[config.mk]
export PLATFORM = ihp-sg13g2
export DESIGN_NAME = gpio_port_px
export DESIGN_NICKNAME = d
export VERILOG_FILES = /design/src/rtl/gpio_pkg.sv /design/src/rtl/gpio_sync2.sv /design/src/rtl/gpio_port_px.sv
export SDC_FILE = /design/constraint.sdc
export NUM_CORES = 1
export LEC_CHECK = 0
export ABC_AREA = 1
export BUFFER_PORTS_ARGS = -buffer_cell sg13g2_buf_1
export CAP_MARGIN = 10
export CORE_MARGIN = 20
export CORE_UTILIZATION = 47
export DETAILED_ROUTE_END_ITERATION = 16
export PLACE_DENSITY_LB_ADDON = 0.08
export SETUP_SLACK_MARGIN = 0.3
export SYNTH_ARGS = -nofsm -noshare
export SYNTH_HDL_FRONTEND = slang
export SYNTH_SLANG_ARGS = --single-unit
export TNS_END_PERCENT = 30
[constraint.sdc]
create_clock -name cp2 -period 1.8 [get_ports cp2]
set_input_delay 0 -clock cp2 [delete_from_list [all_inputs] [get_ports cp2]]
set_output_delay 0 -clock cp2 [all_outputs]
set_load 0.02 [all_outputs]
[src/rtl/gpio_pkg.sv]
// Shared GPIO definitions: default per-port I/O addresses, the pin-change
// priming FSM state type and the alternate-function override bundle.
package gpio_pkg;

    localparam int GPIO_MAX_W = 8;

    localparam logic [5:0] PINB_ADDR  = 6'h03;
    localparam logic [5:0] DDRB_ADDR  = 6'h04;
    localparam logic [5:0] PORTB_ADDR = 6'h05;
    localparam logic [5:0] PINC_ADDR  = 6'h06;
    localparam logic [5:0] DDRC_ADDR  = 6'h07;
    localparam logic [5:0] PORTC_ADDR = 6'h08;
    localparam logic [5:0] PIND_ADDR  = 6'h09;
    localparam logic [5:0] DDRD_ADDR  = 6'h0A;
    localparam logic [5:0] PORTD_ADDR = 6'h0B;
    localparam logic [5:0] PINE_ADDR  = 6'h0C;
    localparam logic [5:0] DDRE_ADDR  = 6'h0D;
    localparam logic [5:0] PORTE_ADDR = 6'h0E;

    // Cycles spent in IDLE_PRIME counted before the comparison stage may be trusted.
    localparam logic [1:0] PRIME_CYCLES = 2'd2;

    typedef enum logic {
        IDLE_PRIME = 1'b0,
        ARMED      = 1'b1
    } prime_state_t;

    // Sized for the widest port; narrower ports use the low PORT_WIDTH bits.
    typedef struct packed {
        logic [GPIO_MAX_W-1:0] puoe;
        logic [GPIO_MAX_W-1:0] puov;
        logic [GPIO_MAX_W-1:0] ddoe;
        logic [GPIO_MAX_W-1:0] ddov;
        logic [GPIO_MAX_W-1:0] pvoe;
        logic [GPIO_MAX_W-1:0] pvov;
        logic [GPIO_MAX_W-1:0] dieoe;
        logic [GPIO_MAX_W-1:0] dieov;
    } gpio_ovr_t;

endpackage

[src/rtl/gpio_sync2.sv]
// W-bit two-flop synchroniser for asynchronous inputs; async active-low reset.
module gpio_sync2 #(
    parameter int W = 8
) (
    input  logic         clk,
    input  logic         rst_n,
    input  logic [W-1:0] d,
    output logic [W-1:0] q
);

    logic [W-1:0] s1;

    always_ff @(posedge clk or negedge rst_n) begin
        if (!rst_n) begin
            s1 <= '0;
            q  <= '0;
        end else begin
            s1 <= d;
            q  <= s1;
        end
    end

endmodule

[src/rtl/gpio_port_px.sv]
// Parametrised GPIO port (PORTx/DDRx/PINx, pad overrides, pin-change flag).
// Define GPIO_PCINT_EN to build the pin-change detector; otherwise pcif_o is 0.
module gpio_port_px
    import gpio_pkg::*;
#(
    parameter int         PORT_WIDTH = 8,
    parameter logic [5:0] PINX_ADDR  = 6'h06,
    parameter logic [5:0] DDRX_ADDR  = 6'h07,
    parameter logic [5:0] PORTX_ADDR = 6'h08
) (
    input  logic                  cp2,
    input  logic                  ireset,
    input  logic [5:0]            IO_Addr,
    input  logic                  iore,
    input  logic                  iowe,
    input  logic [7:0]            dbus_in,
    output logic [7:0]            dbus_out,
    output logic                  out_en,
    input  logic [PORT_WIDTH-1:0] pin_i,
    input  logic                  PUD,
    input  logic                  SLEEP,
    input  logic [PORT_WIDTH-1:0] puoe,
    input  logic [PORT_WIDTH-1:0] puov,
    input  logic [PORT_WIDTH-1:0] ddoe,
    input  logic [PORT_WIDTH-1:0] ddov,
    input  logic [PORT_WIDTH-1:0] pvoe,
    input  logic [PORT_WIDTH-1:0] pvov,
    input  logic [PORT_WIDTH-1:0] dieoe,
    input  logic [PORT_WIDTH-1:0] dieov,
    input  logic [PORT_WIDTH-1:0] pcmsk,
    input  logic                  pcie,
    input  logic                  pcif_clr,
    output logic                  pcif_o,
    output logic [PORT_WIDTH-1:0] din_o,
    output logic [PORT_WIDTH-1:0] pu_n_o,
    output logic [PORT_WIDTH-1:0] dd_o,
    output logic [PORT_WIDTH-1:0] pv_o,
    output logic [PORT_WIDTH-1:0] die_o,
    output prime_state_t          dbg_state
);

    localparam int W = PORT_WIDTH;

    logic [W-1:0] portx;
    logic [W-1:0] ddrx;
    logic [W-1:0] pin_sync;
    logic         sel_pin;
    logic         sel_ddr;
    logic         sel_port;

    assign sel_pin  = (IO_Addr == PINX_ADDR);
    assign sel_ddr  = (IO_Addr == DDRX_ADDR);
    assign sel_port = (IO_Addr == PORTX_ADDR);

    // Writing PINx toggles PORTx; PINx itself is read-only.
    always_ff @(posedge cp2 or negedge ireset) begin
        if (!ireset) begin
            portx <= '0;
            ddrx  <= '0;
        end else if (iowe) begin
            if (sel_port) begin
                portx <= dbus_in[W-1:0];
            end else if (sel_pin) begin
                portx <= portx ^ dbus_in[W-1:0];
            end
            if (sel_ddr) begin
                ddrx <= dbus_in[W-1:0];
            end
        end
    end

    always_comb begin
        out_en   = iore & (sel_pin | sel_ddr | sel_port);
        dbus_out = '0;
        if (out_en) begin
            if (sel_pin) begin
                dbus_out[W-1:0] = pin_sync;
            end else if (sel_ddr) begin
                dbus_out[W-1:0] = ddrx;
            end else begin
                dbus_out[W-1:0] = portx;
            end
        end
    end

    assign dd_o   = (ddoe & ddov) | (~ddoe & ddrx);
    assign pu_n_o = ~((puoe & puov) | (~puoe & portx & ~ddrx & {W{~PUD}}));
    assign pv_o   = (pvoe & pvov) | (~pvoe & portx);
    assign die_o  = (dieoe & dieov) | (~dieoe & {W{~SLEEP}});

    gpio_sync2 #(.W(W)) u_sync (
        .clk   (cp2),
        .rst_n (ireset),
        .d     (pin_i & die_o),
        .q     (pin_sync)
    );

    assign din_o = pin_sync;

`ifdef GPIO_PCINT_EN
    logic [W-1:0] pin_sync_d;
    logic [1:0]   prime_cnt;
    logic [1:0]   prime_cnt_nxt;
    logic         pc_hit;
    prime_state_t state;
    prime_state_t state_nxt;

    // Compare stage is registered (pc_hit) so the flag lands one edge after it.
    always_ff @(posedge cp2 or negedge ireset) begin
        if (!ireset) begin
            pin_sync_d <= '0;
            prime_cnt  <= '0;
            state      <= IDLE_PRIME;
            pc_hit     <= 1'b0;
            pcif_o     <= 1'b0;
        end else begin
            pin_sync_d <= pin_sync;
            prime_cnt  <= prime_cnt_nxt;
            state      <= state_nxt;
            pc_hit     <= (state == ARMED) & pcie & (|((pin_sync ^ pin_sync_d) & pcmsk));
            if (pc_hit) begin
                pcif_o <= 1'b1;
            end else if (pcif_clr) begin
                pcif_o <= 1'b0;
            end
        end
    end

    always_comb begin
        state_nxt     = state;
        prime_cnt_nxt = prime_cnt;
        if (state == IDLE_PRIME) begin
            if (prime_cnt == PRIME_CYCLES) begin
                state_nxt = ARMED;
            end else begin
                prime_cnt_nxt = prime_cnt + 2'd1;
            end
        end
    end

    assign dbg_state = state;
`else
    wire unused_pcint = ^{pcmsk, pcie, pcif_clr};

    assign pcif_o    = 1'b0;
    assign dbg_state = IDLE_PRIME;
`endif

endmodule

==> results of run 1 <==
## layer usage
layer,up-vias,part of all wire (%)
Metal5,-,0
Metal4,0,1.7
Metal3,32,44
Metal2,949,55
Metal1,1246,-
## layout make-up
type / instances / area [sq um]
Tie cell: 2 / 14.5
Multi-Input combinational cell: 203 / 1700
Timing Repair Buffer: 170 / 1380
Fill cell: 367 / 2180
Clock buffer: 9 / 131
Inverter: 29 / 169
Sequential cell: 32 / 1570
## metrics by stage
step / worst slack (ns) / area (sq um)
after global routing: 0.559 / 4960
final: 0.665 / 4960
after global placement: 0.699 / 4570
after detailed placement: 0.671 / 4570
after floorplan: 1.01 / 3510
after CTS: 0.672 / 4960
## worst register-to-register path: cells and delay by family, from the launching register on
family,cells,stage delay [ns]
simple gates,5,0.25
flops,1,0.23
## state kept, by name, summed over array words and instances (netlist names)
register,count
ddrx,8
portx,8
u_sync.q,8
u_sync.s1,8
## cells in the mapped netlist
| master | n |
|---|---|
| nand2_2 | 7 |
| buf_1 | 4 |
| nor4_1 | 1 |
| inv_4 | 1 |
| inv_1 | 25 |
| nand2b_1 | 8 |
| nor3_2 | 1 |
| buf_2 | 1 |
| nor3_1 | 9 |
| a22oi_1 | 7 |
| and2_1 | 8 |
| tielo | 1 |
| inv_2 | 3 |
| o21ai_1 | 32 |
| nor2_2 | 1 |
| nand3_1 | 24 |
| nor2_1 | 8 |
| mux2_1 | 1 |
| dfrbpq_1 | 32 |
| a21oi_1 | 1 |
| nand2_1 | 95 |
| buf_8 | 1 |
## path summary, 6_finish.rpt
path / start / end / slack, ns / depth (start not counted)
max: IO_Addr[1] / dbus_out[6] / 0.67 / 10
min: dieoe[5] / u_sync.s1[5] / 0.02 / 3
max reg2reg: portx[3] / portx[3] / 1.21 / 5
min reg2reg: u_sync.s1[7] / u_sync.q[7] / 0.19 / 0
max in group asynchronous: ireset / u_sync.s1[5] / 1.29 / 3
min in group asynchronous: ireset / u_sync.q[4] / 0.04 / 1
## power breakdown
part	switching [mW]	internal (mW)
registers	0.0445	1.06
clock network	0.148	0.182
logic	0.200	0.150
total	0.393	1.40
## kinds of logic after synthesis
logic type             Yosys count
and+or+nand+nor                162
AOI/OAI and AO/OA               40
buffers and inverters           35
DFF                             32
muxes                            1
other                            1
==> flow_summary.ini, run 1 <==
[cts]
htree_levels = 3
clkTransAtPathRegs_ns = 0.03
clock_tree.buffer_depth = 2
cts_root_buf = buf_4
cts_tree = built
cts-resized-gates = 0
numCtsBuffers = 9
clock-sinks = 32
cts_setup_buffers = 0
ctsHoldBuffers = 16
clk_latency_ns = 0.22

[floorplanning]
die_w_um = 126
taps = 0
rows = 22
core_area_sq_mm = 0.00715
start_util_pct = 49.1
boundaryPins = 153
dieArea_sq_mm = 0.0160
die_h_um = 126

[timing]
hold_viol = 0
finalClockSkew_ns = 0.000613
min_period_ns = 1.13
worstMarginPinSlew_ns = 0.290
whs_ns = 0.0202
rsz0062_at_grt = false
drv_fanout = 0
setup_viol = 0
finalSetupTns_ns = 0
slew_violations = 0
relSlewSlack_pct = 88.4
timing.fmax_ghz = 0.881
min_period_over_period_pct = 63.0

[global_routing]
grtUsagemetal3_pct = 12.0
top_usage_layer = Metal2
metal4_usage_pct = 0
grt_use_metal2_pct = 21.8
grt_pass1_vias = 2154
antenna_found_initial = 0
overflow = 0
grt_pass1_wl_um = 14100
grt_max_degree = 9
grt_usage_pct = 8.14

[detailed_routing]
metal3RoutedLength_um = 4150
detail-route-antenna-nets = 0
vias = 2227
wl_per_cell_um = 21.4
drc = 0
vias_per_cell = 5.00
wirelength_um = 9500
drt-metal2-wl_um = 5190
drt_iter0_drc = 112
first_pass_iters = 4
route.metal4.wl_um = 159

[place]
gp_congestion = 0.575
portBuffers = 140
placedCellCount = 420
post-dp-hpwl_um = 7910

[yosys]
ys_types = 22
netlist_area_sq_mm = 0.00351
synthCells = 271
synth_mux_area_share_pct = 0.518
syn_area_per_cell_sq_um = 12.9
synth_top_area_cell = dfrbpq_1
synth_area_leaders = dfrbpq_1 45%, nand2_1 20%, o21ai_1 8.3%
synth_top_area_share_pct = 44.7
synth_simple_gate_area_share_pct = 37.3
synth_compound_area_share_pct = 10.7
synth_comb_area_leader = simple AND/OR/NAND/NOR gates
synth_seq_area_share_pct = 44.7
synth-seq-cells = 32
synth-xor-area-share_pct = 0
ys_warn_count = 1

[power]
max-vdd-ir-drop_v = 0.00666
fin_total_pwr_mw = 1.79
powerDensity_mw_per_mm2 = 361
p_leak_nw = 164

[critical_path]
crit_type = input pin to output port
cpMostUsedCell = buf_1
cp.arrival_ns = 1.13
path_cells = buf_1 > nand2_2 > nor2_2 > buf_1 > nand2_2 > nand2_2 > o21ai_1 > buf_1 > nor2_1 > buf_1
critPathLaunchType = input pin
crit_buf_inv = 4
slowest_delay_ns = 0.18
worstSetupEndpointType = output port
cp_data_required_time_ns = 1.80
critPathSlowestCell = buf_1
path_max_fanout = 6
cp_top_family = buffers and inverters

[final_layout]
n_antenna_cell = 0
instances_no_fill = 445
layout_common_cells = 154 x buf_1, 95 x nand2_1, 32 x o21ai_1, 32 x dfrbpq_1, 25 x inv_1
finish.net_count = 549
final_util_pct = 69.4
layout_commonest_cell = buf_1
syn_to_final_growth_pct = 41.5
drive_above_1_share_pct = 4.94

[outcome]
outcome = completed

[worst_hold_path]
hold_path.class = input pin to register

[job]
cap_violations = 0
No activity file was read; power rests on OpenSTA's default activity.
==> run 2, diff against run 1 <==
--- a/config.mk
+++ b/config.mk
@@ -5,11 +5,11 @@
 export SDC_FILE = /design/constraint.sdc
 export NUM_CORES = 1
 export LEC_CHECK = 0
-export ABC_AREA = 1
+export ABC_AREA = 0
 export BUFFER_PORTS_ARGS = -buffer_cell sg13g2_buf_1
 export CAP_MARGIN = 10
 export CORE_MARGIN = 20
-export CORE_UTILIZATION = 47
+export CORE_UTILIZATION = 44
 export DETAILED_ROUTE_END_ITERATION = 16
 export PLACE_DENSITY_LB_ADDON = 0.08
 export SETUP_SLACK_MARGIN = 0.3
==> constraint.sdc (replaced) <==
create_clock -name cp2 -period 1.06 [get_ports cp2]
set_input_delay 0 -clock cp2 [delete_from_list [all_inputs] [get_ports cp2]]
set_output_delay 0 -clock cp2 [all_outputs]
set_load 0.02 [all_outputs]
==> run 2 against run 1 <==
Net effect:
- critical path type is now register to output port
- register-to-register slack worse by 0.83 ns
- largest cell class unchanged
- die area up 4.6%
- sequential power up 61%
- worst setup slack worse by 0.40 ns
- highest routed layer unchanged
- critical path depth down 6
==> flow_summary.ini, run 2 <==
[detailed_routing]
first_pass_iters = 4
vias = 2164
detail-route-antenna-nets = 0
drc = 0
vias_per_cell = 5.46
wirelength_um = 11000
wl_per_cell_um = 27.7
drt_iter0_drc = 104

[power]
max-vdd-ir-drop_v = 0.00734
p_leak_nw = 166
switching_power_uw = 599
powerDensity_mw_per_mm2 = 553
pwr-share-comb_pct = 18.8
intPower_mw = 2.34
clkPwrFrac_pct = 20.1
switching_share_pct = 20.4
power_frac_seq_pct = 61.1

[final_layout]
layout_commonest_cell = buf_1
multi_input_area_sq_mm = 0.00180
drive_above_1_share_pct = 20.5
syn_to_final_growth_pct = 51.6
finish.net_count = 500
design_area_sq_mm = 0.00531
fill_cells = 353
ff_latch_area_sq_mm = 0.00160
layout_common_cells = 145 x buf_1, 32 x mux2_1, 26 x buf_2
n_antenna_cell = 0

[yosys]
syn_area_per_cell_sq_um = 17.1
synth_seq_area_share_pct = 44.7
synth-seq-cells = 32
synthFlopType = dfrbpq_1
synthCells = 205
synth_compound_area_share_pct = 12.5
ys_types = 25
synth_mux_area_share_pct = 16.6
netlist_area_sq_mm = 0.00350
synth_comb_area_leader = simple AND/OR/NAND/NOR gates
synth_area_leaders = dfrbpq_1 45%, mux2_1 17%, o21ai_1 4.7%
synth-xor-area-share_pct = 0
synth_simple_gate_area_share_pct = 19.4
synth_top_area_cell = dfrbpq_1
synth_common_cells = 32 x dfrbpq_1, 32 x mux2_1, 18 x o21ai_1
synth_top_area_share_pct = 44.7
ys_warn_count = 1

[critical_path]
r2r_start = portx[6]
rr_endpoint = portx[6]
crit_type = register to output port
cp_data_required_time_ns = 1.06
r2r_slack_ns = 0.38
critPathLaunchType = register
ff2ff_path_depth = 4
cp.arrival_ns = 0.80
worstSetupEndpointType = output port
path_max_fanout = 3

[floorplanning]
boundaryPins = 153
core_area_sq_mm = 0.00738
dieArea_sq_mm = 0.0167
taps = 0
rows = 22
die_h_um = 129
start_util_pct = 47.4
die_w_um = 129

[global_routing]
antenna_found_initial = 0
grt_pass1_vias = 2130
grt_max_degree = 9
overflow = 0
grt_pass1_wl_um = 15300
grt_usage_pct = 8.68

[worst_hold_path]
min_to = ddrx[0]
worstHoldStart = dbus_in[0]
hold_path.class = input pin to register
min_path_cells = 2

[cts]
clkTransAtPathRegs_ns = 0.04
clk_latency_ns = 0.23
cts_root_buf = buf_4
clock_tree.buffer_depth = 2
numCtsBuffers = 9
clock-sinks = 32
htree_levels = 3
cts_tree = built

[timing]
finalSetupTns_ns = 0
relSlewSlack_pct = 87.2
slew_violations = 0
min_period_over_period_pct = 75.0
hold_viol = 0
drv_fanout = 0
whs_ns = 0.0102
finalClockSkew_ns = 0.00534
timing.fmax_ghz = 1.26
rsz0062_at_grt = true
worstMarginPinSlew_ns = 0.321
min_period_ns = 0.795
setup_viol = 0

[place]
gp_congestion = 0.610
placed_area_sq_mm = 0.00453
portBuffers = 140
post-dp-hpwl_um = 8220

[job]
cap_violations = 0

[outcome]
outcome = completed
run 2: cell count changes in the layout (fill, tap and decap cells not counted), sizes merged, moves of 9 or more:
| cell | before | now |
|---|---|---|
| nand3 | 24 | 0 |
| mux2 | 1 | 32 |
| or2 | 0 | 9 |
| buf | 163 | 187 |
| nor3 | 10 | 1 |
| nand4 | 0 | 10 |
| nand2 | 102 | 16 |
| inv | 29 | 12 |
| o21ai | 32 | 18 |
run 2: worst max-delay path by stage:
stage	slack (ns)	endpoint	from	cells past startpoint
4_1_cts	0.27	pu_n_o[2]	portx[2]	4
5_1_grt	0.22	pu_n_o[1]	portx[1]	4
3_5_place_dp	0.04	portx[6]	IO_Addr[0]	5
3_3_place_gp	0.08	portx[3]	IO_Addr[0]	5
2_1_floorplan	0.15	ddrx[7]	IO_Addr[1]	6
6_report	0.26	pu_n_o[1]	portx[1]	4
run 2: through the flow:
step	util, %	total power [mW]	cells	setup WS, ns
detailed placement	61.4	2.25	353	0.0400
finish	71.9	2.94	396	0.265
CTS	70.6	2.92	388	0.270
floorplan	-	2.04	206	0.148
global placement	61.4	2.24	353	0.0844
global route	71.9	3.05	396	0.217
run 2: per-layer routing:
| metal | GRT usage (%) | wire, um | vias up |
|---|---|---|---|
| Metal1 | - | - | 1148 |
| Metal2 | 21.8 | 5770 | 950 |
| Metal3 | 13.8 | 4920 | 66 |
| Metal4 | 0 | 270 | 0 |
| Metal5 | 0 | 0 | - |
run 2: layout make-up:
class	instances	share of cell area (%)
Sequential cell	32	30.1
Timing Repair Buffer	193	31.5
Inverter	12	1.81
Tie cell	2	0.273
Clock buffer	9	2.46
Multi-Input combinational cell	148	33.9
run 2: what timing repair did:
item	4_1_cts	5_1_grt
pin swaps	7	5
endpoints found under the hold margin	16	0
setup endpoints to repair	27	38
setup buffers	11	8
hold buffers	15	0
resized for setup	61	10
gates cloned	0	0
run 2: critical path, stage by stage (launching register included):
cell,delay [ns]
dfrbpq_2,0.20
inv_2,0.04
nor4_2,0.15
a21oi_1,0.07
buf_2,0.11
run 2: power groups by stage:
| stage | combinational, mW | sequential [mW] | clock (mW) |
|---|---|---|---|
| floorplan | 0.243 | 1.80 | 0 |
| global placement | 0.444 | 1.80 | 0 |
| detailed placement | 0.450 | 1.80 | 0 |
| CTS | 0.531 | 1.79 | 0.600 |
| global route | 0.595 | 1.80 | 0.656 |
| finish | 0.553 | 1.79 | 0.591 |
run 2: cell families (layout without fill, tap and decap cells):
group / after synthesis / count (layout)
buf+inv: 24 / 214
other cells: 1 / 2
flops: 32 / 32
simple gates: 74 / 74
mux: 32 / 32
compound gates: 42 / 42
==> run 3, diff against run 2 <==
==> constraint.sdc (replaced) <==
create_clock -name cp2 -period 0.8 [get_ports cp2]
set_input_delay 0 -clock cp2 [delete_from_list [all_inputs] [get_ports cp2]]
set_output_delay 0 -clock cp2 [all_outputs]
set_load 0.02 [all_outputs]
==> run 3 against run 2 <==
Net effect:
- sequential share of layout area shrank 3.0 points
- critical path depth is the same
- cell count grew 5.3%
- non-clock buffer count grew 21
- combinational power grew 69%
- count of clock-buffer cells in the layout is the same
- cell area grew 11%
==> flow_summary.ini, run 3 (same netlist as run 2, synthesis figures left out) <==
[global_routing]
grt_pass1_vias = 2249
grt_usage_pct = 9.20
antenna_found_initial = 0
overflow = 0
grt_pass1_wl_um = 16300
grt_max_degree = 9

[final_layout]
drive_above_1_share_pct = 32.1
n_antenna_cell = 0
fill_cells = 293
layout_commonest_cell = buf_1
syn_to_final_growth_pct = 68.9
final_util_pct = 80.1
layout_common_cells = 128 x buf_1, 46 x buf_2, 32 x mux2_1
finish.net_count = 521

[detailed_routing]
wl_per_cell_um = 27.7
detail-route-antenna-nets = 0
drc = 0
vias_per_cell = 5.37
wirelength_um = 11500
first_pass_iters = 4
vias = 2238
drt_iter0_drc = 111

[timing]
min_period_ns = 0.792
setup_viol = 0
slew_violations = 0
min_period_over_period_pct = 99.0
relSlewSlack_pct = 86.9
rsz0062_at_grt = true
finalClockSkew_ns = 0.00154
hold_viol = 0
worstMarginPinSlew_ns = 0.329
drv_fanout = 0
timing.fmax_ghz = 1.26

[floorplanning]
die_w_um = 129
core_area_sq_mm = 0.00738
rows = 22
taps = 0
boundaryPins = 153
die_h_um = 129
dieArea_sq_mm = 0.0167
start_util_pct = 47.4

[cts]
clock-sinks = 32
numCtsBuffers = 9
cts_root_buf = buf_4
cts_tree = built
clkTransAtPathRegs_ns = 0.04
clk_latency_ns = 0.22
clock_tree.buffer_depth = 2
htree_levels = 3

[critical_path]
crit_type = register to output port
r2r_start = portx[6]
setup.worst_path.start = u_sync.q[2]
path_max_fanout = 2
cp.arrival_ns = 0.79
r2r_slack_ns = 0.06
worstSetupEndpointType = output port
cp_data_required_time_ns = 0.80
critPathLaunchType = register

[place]
portBuffers = 140
gp_congestion = 0.610
post-dp-hpwl_um = 8680

[power]
p_leak_nw = 148
max-vdd-ir-drop_v = 0.00670
powerDensity_mw_per_mm2 = 690
fin_total_pwr_mw = 4.08

[worst_hold_path]
hold_path.class = input pin to register
worstHoldStart = dbus_in[0]

[outcome]
outcome = completed

[job]
cap_violations = 0
## run 3: changes by cell type in the layout (fill, tap and decap cells not counted), moves of 3 or more
cell | before | now
buf_8 | 4 | 26
dlygate4sd3_1 | 15 | 8
nor2_2 | 0 | 3
nor2_1 | 9 | 6
inv_2 | 7 | 1
dfrbpq_2 | 18 | 22
buf_1 | 145 | 128
buf_2 | 26 | 46
dfrbpq_1 | 14 | 10
inv_4 | 1 | 7
## run 3: area by class of cell
type                       instances  area, sq um  share of cell area, %
clock buffer                       9          131                   2.21
inverter                          12          118                   1.99
tie                                2         14.5                  0.245
multi-input combinational        148         1810                   30.6
timing repair buffer             214         2240                   37.8
sequential                        32         1610                   27.2
## run 3: final timing paths
path / to / cells after the start
setup / recovery: dbus_out[2] / 4
hold / removal: portx[0] / 3
setup reg to reg: portx[6] / 5
hold reg to reg: u_sync.q[2] / 0
max in group asynchronous: u_sync.q[3] / 2
min in group asynchronous: u_sync.q[7] / 1
## run 3: layer usage
layer / GRT usage, % / wire [um]
Metal5: 0 / 16
Metal4: 0 / 304
Metal3: 14.6 / 5120
Metal2: 23.2 / 6100
## run 3: worst max-delay path: stages (launching register included)
cell and delay, ns:
dfrbpq_1 0.20, mux2_1 0.11, a22oi_1 0.06, nor2b_1 0.09, buf_2 0.12
## run 3: report_power, final
part | switching, mW | internal, mW
Clock | 0.349 | 0.410
Combinational | 0.409 | 0.526
Sequential | 0.0573 | 2.33
Total | 0.815 | 3.27
## run 3: timing repair
item / in CTS / in global routing
hold endpoints to repair: 12 / 0
pin swaps: 35 / 20
endpoints found under the setup margin: 57 / 57
resized for setup: 119 / 22
setup buffers: 27 / 9
hold buffers: 8 / 0
## run 3: per-stage QoR
step	setup slack, ns	hold WS [ns]	setup TNS, ns	cells	area (sq um)
6_report	0.00819	0.0150	0	417	5920
5_1_grt	-0.0478	-0.000594	-0.507	417	5920
4_1_cts	-0.0215	-0.00280	-0.0229	408	5700
3_5_place_dp	-0.133	0.145	-2.40	364	4660
3_3_place_gp	-0.169	0.145	-2.55	364	4660
2_1_floorplan	-0.112	0.0865	-1.50	206	3510
